--- src/rtl/sw_debounce_pkg.sv ---
// sw_debounce_pkg
//   Shared definitions for the push-button debouncer: FSM state encodings and
//   the default timing constants for a 48 MHz clock.
package sw_debounce_pkg;

  localparam logic [1:0] ST_IDLE   = 2'd0;
  localparam logic [1:0] ST_P_WAIT = 2'd1;
  localparam logic [1:0] ST_HELD   = 2'd2;
  localparam logic [1:0] ST_R_WAIT = 2'd3;

  // 10 ms debounce window and 1 s long-press time at 48 MHz
  localparam int DB_CYCLES_48M   = 480000;
  localparam int LONG_CYCLES_48M = 48000000;

endpackage

--- src/rtl/sync_2ff.sv ---
// sync_2ff
//   Two-flop synchroniser for a single asynchronous input pin. Shared by
//   other pin inputs, so the reset value is a parameter: it should be the
//   pin's idle level so that reset exit never looks like an edge.
// Ports
//   i_clk    in  system clock
//   i_rst_n  in  synchronous active-low reset
//   d        in  asynchronous input
//   q        out synchronised output
module sync_2ff #(
  parameter logic RST_VAL = 1'b0
) (
  input  logic i_clk,
  input  logic i_rst_n,
  input  logic d,
  output logic q
);

  logic meta;

  always_ff @(posedge i_clk) begin
    if (!i_rst_n) begin
      meta <= RST_VAL;
      q    <= RST_VAL;
    end else begin
      meta <= d;
      q    <= meta;
    end
  end

endmodule

--- src/rtl/sw_debounce.sv ---
// sw_debounce
//   Debounces a raw mechanical switch pin. The pin is synchronised, normalised
//   to 1 = pressed, and a level change is accepted only after the new value
//   has been stable for DB_CYCLES counted cycles. Emits one-cycle press and
//   release strobes alongside the filtered level.
//   Optional long-press strobe enabled by defining SW_LONG_PRESS_EN.
// Ports
//   i_clk      in  system clock
//   i_rst_n    in  synchronous active-low reset
//   i_sw       in  raw switch pin
//   o_level    out debounced level, 1 = pressed
//   o_press    out 1-cycle strobe on accepted press
//   o_release  out 1-cycle strobe on accepted release
//   o_long     out 1-cycle strobe after LONG_CYCLES held (0 when disabled)
//
// state     | meaning
// ST_IDLE   | stable released
// ST_P_WAIT | pressed seen, counting stable pressed cycles
// ST_HELD   | stable pressed
// ST_R_WAIT | released seen, counting stable released cycles
module sw_debounce
  import sw_debounce_pkg::*;
#(
  parameter int DB_CYCLES   = DB_CYCLES_48M,
  parameter int CNT_W       = 20,
  parameter bit ACTIVE_LOW  = 1'b1,
  parameter int LONG_CYCLES = LONG_CYCLES_48M,
  parameter int LONG_W      = 26
) (
  input  logic i_clk,
  input  logic i_rst_n,
  input  logic i_sw,
  output logic o_level,
  output logic o_press,
  output logic o_release,
  output logic o_long
);

  localparam logic [CNT_W-1:0] DB_LAST = CNT_W'(DB_CYCLES - 1);

  logic             sw_q;
  logic             s_press;
  logic [1:0]       state;
  logic [CNT_W-1:0] db_cnt;

  // Reset loads the released pin level so reset exit is not seen as a press.
  sync_2ff #(.RST_VAL(ACTIVE_LOW)) u_sync (
    .i_clk   (i_clk),
    .i_rst_n (i_rst_n),
    .d       (i_sw),
    .q       (sw_q)
  );

  assign s_press = sw_q ^ ACTIVE_LOW;

  always_ff @(posedge i_clk) begin
    if (!i_rst_n) begin
      state     <= ST_IDLE;
      db_cnt    <= '0;
      o_level   <= 1'b0;
      o_press   <= 1'b0;
      o_release <= 1'b0;
    end else begin
      o_press   <= 1'b0;
      o_release <= 1'b0;
      case (state)
        ST_IDLE: begin
          if (s_press) begin
            state  <= ST_P_WAIT;
            db_cnt <= '0;
          end
        end
        ST_P_WAIT: begin
          if (!s_press) begin
            state  <= ST_IDLE;
            db_cnt <= '0;
          end else if (db_cnt == DB_LAST) begin
            state   <= ST_HELD;
            db_cnt  <= '0;
            o_level <= 1'b1;
            o_press <= 1'b1;
          end else begin
            db_cnt <= db_cnt + 1'b1;
          end
        end
        ST_HELD: begin
          if (!s_press) begin
            state  <= ST_R_WAIT;
            db_cnt <= '0;
          end
        end
        ST_R_WAIT: begin
          if (s_press) begin
            state  <= ST_HELD;
            db_cnt <= '0;
          end else if (db_cnt == DB_LAST) begin
            state     <= ST_IDLE;
            db_cnt    <= '0;
            o_level   <= 1'b0;
            o_release <= 1'b1;
          end else begin
            db_cnt <= db_cnt + 1'b1;
          end
        end
        default: begin
          state  <= ST_IDLE;
          db_cnt <= '0;
        end
      endcase
    end
  end

`ifdef SW_LONG_PRESS_EN
  localparam logic [LONG_W-1:0] LONG_LAST = LONG_W'(LONG_CYCLES - 1);
  // One past the last count marks "already fired" until the next press.
  localparam logic [LONG_W-1:0] LONG_SAT  = LONG_W'(LONG_CYCLES);

  logic [LONG_W-1:0] long_cnt;

  // R_WAIT keeps counting so release bounces do not restart the hold time.
  always_ff @(posedge i_clk) begin
    if (!i_rst_n) begin
      long_cnt <= '0;
      o_long   <= 1'b0;
    end else begin
      o_long <= 1'b0;
      if (state == ST_HELD || state == ST_R_WAIT) begin
        if (long_cnt == LONG_LAST) begin
          o_long   <= 1'b1;
          long_cnt <= LONG_SAT;
        end else if (long_cnt != LONG_SAT) begin
          long_cnt <= long_cnt + 1'b1;
        end
      end else begin
        long_cnt <= '0;
      end
    end
  end
`else
  logic unused_long_cfg;
  assign unused_long_cfg = ^{LONG_CYCLES, LONG_W};
  assign o_long = 1'b0;
`endif

endmodule
--- config.mk ---
export PLATFORM = ihp-sg13g2
export DESIGN_NAME = sw_debounce
export DESIGN_NICKNAME = d
export VERILOG_FILES = /design/src/rtl/sw_debounce_pkg.sv /design/src/rtl/sync_2ff.sv /design/src/rtl/sw_debounce.sv
export SDC_FILE = /design/constraint.sdc
export NUM_CORES = 1
export LEC_CHECK = 0
export ABC_AREA = 1
export BUFFER_PORTS_ARGS = -buffer_cell sg13g2_buf_2
export CORE_ASPECT_RATIO = 0.9
export CORE_MARGIN = 35
export CORE_UTILIZATION = 30
export CTS_BUF_LIST = sg13g2_buf_8
export CTS_CLUSTER_SIZE = 6
export DETAILED_ROUTE_END_ITERATION = 10
export PLACE_DENSITY_LB_ADDON = 0.05
export SETUP_SLACK_MARGIN = 0.5
export SYNTH_ARGS = -nofsm -noshare
export SYNTH_HDL_FRONTEND = slang
export SYNTH_SLANG_ARGS = --single-unit
--- constraint.sdc ---
create_clock -name i_clk -period 1.6 [get_ports i_clk]
set_clock_uncertainty 0.1 [all_clocks]
set_input_delay 0.24 -clock i_clk [delete_from_list [all_inputs] [get_ports i_clk]]
set_output_delay 0.24 -clock i_clk [all_outputs]
set_load 0.03 [all_outputs]
# Word-level counts from Yosys, hierarchy flattened
# Cells that the tools add are included.
# totals
in_bits	3
regBits	27
# classes
n_reduce_logical	7
n_eq_ne	12
n_mux	19
n_addsub	1
bitwise	2
# op_table
cell	n
two-way mux 20 bit	5
one-hot mux 20 bit (4 select lines)	1
adder 20 x 1 -> 20 bit (second input constant)	1
== test 20 x 19 -> 1 bit (second input constant)	1
two-way mux 2 bit	6
!= test 2 bit (second input constant)	4
one-hot mux 2 bit (4 select lines)	1
two-way mux 1 bit	5
AND reduction 5 bit	1
== test 2 bit (second input constant)	2
!= test 2 x 1 -> 1 bit (second input constant)	2
AND reduction 4 bit	1
!= test 3 x 2 -> 1 bit (second input constant)	1
!= test 3 bit (second input constant)	1
AND reduction 3 bit	1
OR reduction 3 bit	1
== test 2 x 1 -> 1 bit (second input constant)	1
zero test 2 bit	1
inverter 1 bit	2
one-hot mux 1 bit (2 select lines)	1
AND reduction 2 bit	1
nonzero test 2 bit	1

# Longest topological paths before layout
# Gate-level depths: netlist of run 1.
# logic_depth
word_depth	4
mapped_depth	11
ltp_nobuf	11

# Hierarchy
# Synthesis of run 1 repeated with hierarchy kept, for this count alone.
# unflattened
hier_cells	170
area_unflattened_um2	2507.5
# by_module_without_submodules
mod	cells_per_inst	n_inst	area_each_um2
sw_debounce	163	1	2365.9
sync_2ff	7	1	141.5

# Worst setup path before layout of run 1
# No wires, ideal clock.
# synth_timing
kind	flip-flop to flip-flop
start	register db_cnt[0]
end	register db_cnt[19]
setup_slack_ns	-0.059
setup_time_ns	0.119
stages_incl_launch_ff	10
path_buffers	0
arrival_time_ns	1.440
t_required_ns	1.381
cell_sequence	dfrbpq_1 > nand3_1 > nor3_2 > nand4_1 > nor3_2 > nand4_1 > nor3_2 > nand3_1 > nor2_1 > nor2_1
# synth_between
elab_chain_cells	4
word_cells_on_any_way	6
cone_classes	1 x add/sub; 1 x eq/ne; 4 x mux
# synth_rtl
element	line	rtl
start, declared	sw_debounce.sv:44	logic [CNT_W-1:0] db_cnt;
start signal, assigned	sw_debounce.sv:83	db_cnt <= db_cnt + 1'b1;
start signal, assigned	sw_debounce.sv:102	db_cnt <= db_cnt + 1'b1;
adder 20 x 1 -> 20 bit or == test 20 x 19 -> 1 bit (tied branches)	n/a	
two-way mux 20 bit (*)	sw_debounce.sv:77, sw_debounce.sv:96	
two-way mux 20 bit (on tied branches)	sw_debounce.sv:93, sw_debounce.sv:74	
one-hot mux 20 bit (4 select lines) (*)	sw_debounce.sv:66	case (state)
# Every way passes the cells marked *; elsewhere a longest branch is shown, timed or not.
# A chain may end at the register's enable or synchronous reset.

# Final worst setup path of run 1
# layout_timing
start	register db_cnt[1]
end	register db_cnt[19]
# Same word-level chain as after synthesis.

==> results of run 1 <==
## flip-flops by register name, indices dropped and copies added, names as in the netlist
name	flops
db_cnt	20
o_press	1
u_sync.meta	1
u_sync.q	1
state	2
o_release	1
o_level	1
## area by class of cell
class	count	area, sq um
tie cells	28	203
clock inverters	2	10.9
clock buffers	5	118
inverters	22	142
flip-flops and latches	27	1330
repair buffers	47	454
multi-input cells	108	1090
fillers	472	4200
## path summary, 6_finish.rpt
kind / endpoint / startpoint / depth (start not counted) / slack (ns)
worst max-delay path: db_cnt[19] / db_cnt[1] / 11 / 0.05
worst min-delay path: u_sync.meta / i_sw / 2 / 0.15
worst max register to register: db_cnt[19] / db_cnt[1] / 11 / 0.05
worst min register to register: u_sync.q / u_sync.meta / 1 / 0.17
## cells in the final DEF, fill, tap and decap left out, types with 2 or more instances in the layout
master,n
nor2_2,8
a221oi_1,2
nor2_1,12
nand3_1,6
inv_2,2
xnor2_1,2
buf_8,10
o21ai_1,11
nor3_1,4
buf_2,13
inv_1,20
a21oi_2,4
nand2b_1,4
a22oi_1,3
a21oi_1,11
nand4_1,5
nand2_1,20
nor3_2,9
tiehi,27
dfrbpq_1,23
nand2_2,5
buf_1,28
dfrbpq_2,4
## timing repair
| item | 4_1_cts | 5_1_grt |
|---|---|---|
| endpoints found under the setup margin | 24 | 25 |
| setup buffers | 26 | 4 |
| hold buffers | 0 | 0 |
| gates resized for setup | 19 | 19 |
| pin swaps | 11 | 9 |
## per-layer routing
layer,vias up,global-route usage (%)
Metal5,-,0
Metal4,0,0
Metal3,22,4.44
Metal2,537,5.81
Metal1,687,-
## logic make-up after synthesis
group | count (synthesis) | synth area share, %
simple gates | 75 | 26.4
compound gates | 31 | 12.1
flops | 27 | 54.0
buf+inv | 25 | 5.77
xor+xnor | 2 | 1.18
other cells | 2 | 0.592
## through the flow
step	instance area, sq um	power [mW]	instances
2_1_floorplan	2670	1.01	188
3_3_place_gp	2790	1.04	202
3_5_place_dp	2790	1.04	202
4_1_cts	3180	1.46	235
5_1_grt	3340	1.52	239
6_report	3340	1.46	239
## report_power, final
| group | switching, mW | internal (mW) | total, mW |
|---|---|---|---|
| Combinational | 0.0934 | 0.0422 | 0.136 |
| Sequential | 0.00573 | 0.926 | 0.932 |
| Clock | 0.162 | 0.235 | 0.397 |
==> results.json, run 1 <==
{
  "ios": 7,
  "cts.clk_slew.worst_paths_ns": 0.03,
  "crit_required_ns": 1.53,
  "vias": 1246,
  "area_delta_synth_final_pct": 36.3,
  "wl_metal4_microns": 102,
  "start_kind": "register",
  "post-route-util_pct": 44.3,
  "antenna_cells": 0,
  "cts-htree-levels": 2,
  "min_period_ns": 1.55,
  "cts_tree": "built",
  "crit_arrival_ns": 1.48,
  "gp_routability_congestion": 0.473,
  "p_leak_nw": 274,
  "min_period_over_period_pct": 96.9,
  "dr.pass1.iters": 4,
  "rows": 21,
  "wl_microns": 4680,
  "yosysMostFrequentCell": "dfrbpq_1",
  "ir_drop_mv": 4.18,
  "core_sq_mm": 0.00754,
  "synth_cells": 162,
  "final_layout_size_suffix_gt1_share_pct": 25.1,
  "finalHoldViolCount": 0,
  "antenna_left": 0,
  "dr.max_layer_used": "Metal4",
  "syn_avg_cell_area_sq_um": 15.1,
  "ys_seq_area_share_pct": 54.0,
  "cts.sink_count": 27,
  "fmax_mhz": 645,
  "status": "finished, final reports clean",
  "grt-ovfl-total": 0,
  "synthFlopType": "dfrbpq_1",
  "hp-class": "in2reg",
  "cp-end-kind": "register",
  "drv_fanout": 0,
  "path_cells": "nand3_1 > nor3_2 > nand4_1 > buf_4 > nor3_2 > nand4_1 > buf_2 > nor3_2 > nand3_1 > nor2_1 > nor2_1",
  "yosys-top-cells-count": "dfrbpq_1 (27), nand2_1 (24), inv_1 (22)",
  "tns_ns": 0,
  "post_drt_via_cell_ratio": 5.21,
  "slew_violations": 0,
  "critPathTopFamily": "simple AND/OR/NAND/NOR gates",
  "worst_path_largest_cell_delay_ns": 0.19,
  "numPortBuffers": 5,
  "syn_area_sq_mm": 0.00245,
  "clock_latency_ns": 0.15,
  "maxCapViolCount": 0,
  "detailed_place_hpwl_microns": 3160,
  "maxSlewHeadroom_pct": 91.8,
  "cts_buffer_depth": 2,
  "die_h_microns": 156,
  "worst_pin_slew_ns": 0.206,
  "cts_made_buffers": 5,
  "cp_common_cell": "nor3_2",
  "worstSetupPathType": "reg2reg",
  "grt_antenna_before_repair": 0,
  "cp_max_fo": 4,
  "n_tap_cell": 0,
  "wl_metal3_microns": 2040,
  "cp_slowest_cell": "dfrbpq_2",
  "cp.buffers_inverters": 2,
  "metal2_length_microns": 2540,
  "synth_area_leaders": "dfrbpq_1 (54%), nand2_1 (7.1%), nor2_1 (5.6%)",
  "nets": 242,
  "dieArea_sq_mm": 0.0257,
  "grt_max_degree": 9,
  "post-place-ws_ns": -0.0102,
  "start_util_pct": 32.5,
  "ys_seq_elements": 27,
  "routedWlPerCell_microns": 19.6,
  "ys_types": 21,
  "cts_root_buffer": "buf_8",
  "yosysWarnings": 1,
  "grt_pass1_wl_microns": 7370,
  "netlist.area_leader.share_pct": 54.0,
  "fp.dieW_microns": 165,
  "grt.total_usage_pct": 2.53,
  "layout_setup_ws_ns": 0.0496,
  "hold_ws_ns": 0.153,
  "grt_pass1_vias": 1319,
  "rsz0062_at_grt": "true",
  "drtIter0Drc": 60,
  "setup_viol": 0,
  "power_per_cell_area_mw_per_mm2": 438,
  "drc": 0,
  "synthDominantAreaCellType": "dfrbpq_1"
}
(Power assumes the default switching activity.)
==> inputs of run 2 (changes only) <==
Settings changed: RECOVER_POWER set to 100.
==> results.json, run 2 (synthesized netlist as in run 1, its figures left out) <==
{
  "final_layout_size_suffix_gt1_share_pct": 21.8,
  "cts_tree": "built",
  "tns_ns": 0,
  "fmax_mhz": 646,
  "antenna_cells": 0,
  "hp-class": "in2reg",
  "largest-register": "db_cnt",
  "final_common_cell": "buf_1",
  "grt-ovfl-total": 0,
  "area_delta_synth_final_pct": 34.5,
  "min_period_ns": 1.55,
  "antenna_left": 0,
  "dieArea_sq_mm": 0.0257,
  "p_int_mw": 1.20,
  "die_h_microns": 156,
  "wl_metal4_microns": 91,
  "crit_required_ns": 1.53,
  "nets": 242,
  "grt_pass1_wl_microns": 7370,
  "maxCapViolCount": 0,
  "power_switching_mw": 0.259,
  "core_sq_mm": 0.00754,
  "grt_max_degree": 9,
  "cp-end-kind": "register",
  "dr.pass1.iters": 4,
  "cts_made_buffers": 5,
  "grt_pass1_vias": 1319,
  "cts_hold_buffers": 0,
  "cts_root_buffer": "buf_8",
  "detailed_place_hpwl_microns": 3160,
  "wl_microns": 4670,
  "hold_depth": 2,
  "final_cell_mix": "buf_1 (33), tiehi (27), dfrbpq_1 (23)",
  "fp.dieW_microns": 165,
  "reg_top3": "db_cnt (20), state (2)",
  "metal2_length_microns": 2520,
  "maxSlewHeadroom_pct": 91.9,
  "routedWlPerCell_microns": 19.5,
  "worst_pin_slew_ns": 0.203,
  "worstRegToRegCells": 11,
  "finalHoldViolCount": 0,
  "start_kind": "register",
  "slew_violations": 0,
  "clock_latency_ns": 0.15,
  "start_util_pct": 32.5,
  "switching_share_pct": 17.7,
  "fin_area_sq_mm": 0.00330,
  "cts_buffer_depth": 2,
  "cts.sink_count": 27,
  "vias": 1249,
  "largest_reg_flops": 20,
  "seq_power_share_pct": 63.9,
  "p_leak_nw": 275,
  "power_frac_clock_pct": 27.3,
  "place_area_sq_mm": 0.00279,
  "drc": 0,
  "ir_drop_mv": 7.68,
  "n_tap_cell": 0,
  "setup_viol": 0,
  "post_drt_via_cell_ratio": 5.23,
  "ios": 7,
  "numPortBuffers": 5,
  "wl_metal3_microns": 2050,
  "status": "finished, final reports clean",
  "drtIter0Drc": 53,
  "grt_antenna_before_repair": 0,
  "num-fill-cells": 476,
  "gp_routability_congestion": 0.473,
  "combinationalPowerShare_pct": 8.8,
  "drv_fanout": 0,
  "worstSetupPathType": "reg2reg",
  "cp_max_fo": 4,
  "cts.clk_slew.worst_paths_ns": 0.03,
  "grt.total_usage_pct": 2.53,
  "ff2ff_setup_slack_ns": 0.05,
  "rsz0062_at_grt": "true",
  "crit_arrival_ns": 1.48,
  "rows": 21,
  "min_period_over_period_pct": 96.8,
  "cts-htree-levels": 2,
  "power_per_cell_area_mw_per_mm2": 442
}
==> run 2: worst paths after layout <==
| path | start | endpoint |
|---|---|---|
| worst min register to register | u_sync.meta | u_sync.q |
| worst max-delay path | db_cnt[1] | db_cnt[19] |
| worst min-delay path | i_sw | u_sync.meta |
| worst max register to register | db_cnt[1] | db_cnt[19] |
==> run 2: layer usage <==
layer / track usage, % / up-vias / share of wire, %
Metal5: 0 / - / 0
Metal4: 0 / 0 / 1.9
Metal3: 4.44 / 20 / 44
Metal2: 5.81 / 540 / 54
Metal1: - / 689 / -
==> run 2: through the flow <==
| step | power (mW) | setup WS [ns] | util (%) | cells | hold WS [ns] |
|---|---|---|---|---|---|
| 2_1_floorplan | 1.01 | -0.0525 | - | 188 | 0.146 |
| 3_3_place_gp | 1.04 | 0.0274 | 36.9 | 202 | 0.156 |
| 3_5_place_dp | 1.04 | -0.0102 | 36.9 | 202 | 0.163 |
| 4_1_cts | 1.46 | 0.108 | 42.2 | 235 | 0.144 |
| 5_1_grt | 1.51 | -0.114 | 43.7 | 239 | 0.149 |
| 6_report | 1.46 | 0.0513 | 43.7 | 239 | 0.153 |
==> run 2: cell type report <==
class                      count  area (sq um)  share of cell area [%]
tie                           28           203                    6.16
sequential                    27          1330                    40.3
timing repair buffer          47           430                    13.0
clock buffer                   5           118                    3.58
multi-input combinational    108          1080                    32.6
clock inverter                 2          10.9                   0.330
inverter                      22           129                    3.91
==> run 2: repair_timing <==
item                       4_1_cts  5_1_grt
setup buffers                   26        4
setup endpoints to repair       24       25
resized for setup               19       19
gates cloned                     0        0
pin swaps                       11        9
==> run 2: worst max-delay path, cell delays in order, from the launching register on <==
cell and delay (ns):
dfrbpq_2 0.19, nand3_1 0.11, nor3_2 0.10, nand4_1 0.13, buf_4 0.11, nor3_2 0.09
nand4_1 0.11, buf_2 0.12, nor3_2 0.12, nand3_1 0.13, nor2_1 0.08, nor2_1 0.05
==> run 2: power groups by stage <==
| stage | clock network [mW] | logic, mW | registers, mW |
|---|---|---|---|
| final | 0.397 | 0.129 | 0.931 |
| after floorplan | 0 | 0.0689 | 0.939 |
| after global routing | 0.437 | 0.146 | 0.931 |
| after detailed placement | 0 | 0.104 | 0.940 |
| after CTS | 0.412 | 0.122 | 0.931 |
| after global placement | 0 | 0.103 | 0.940 |
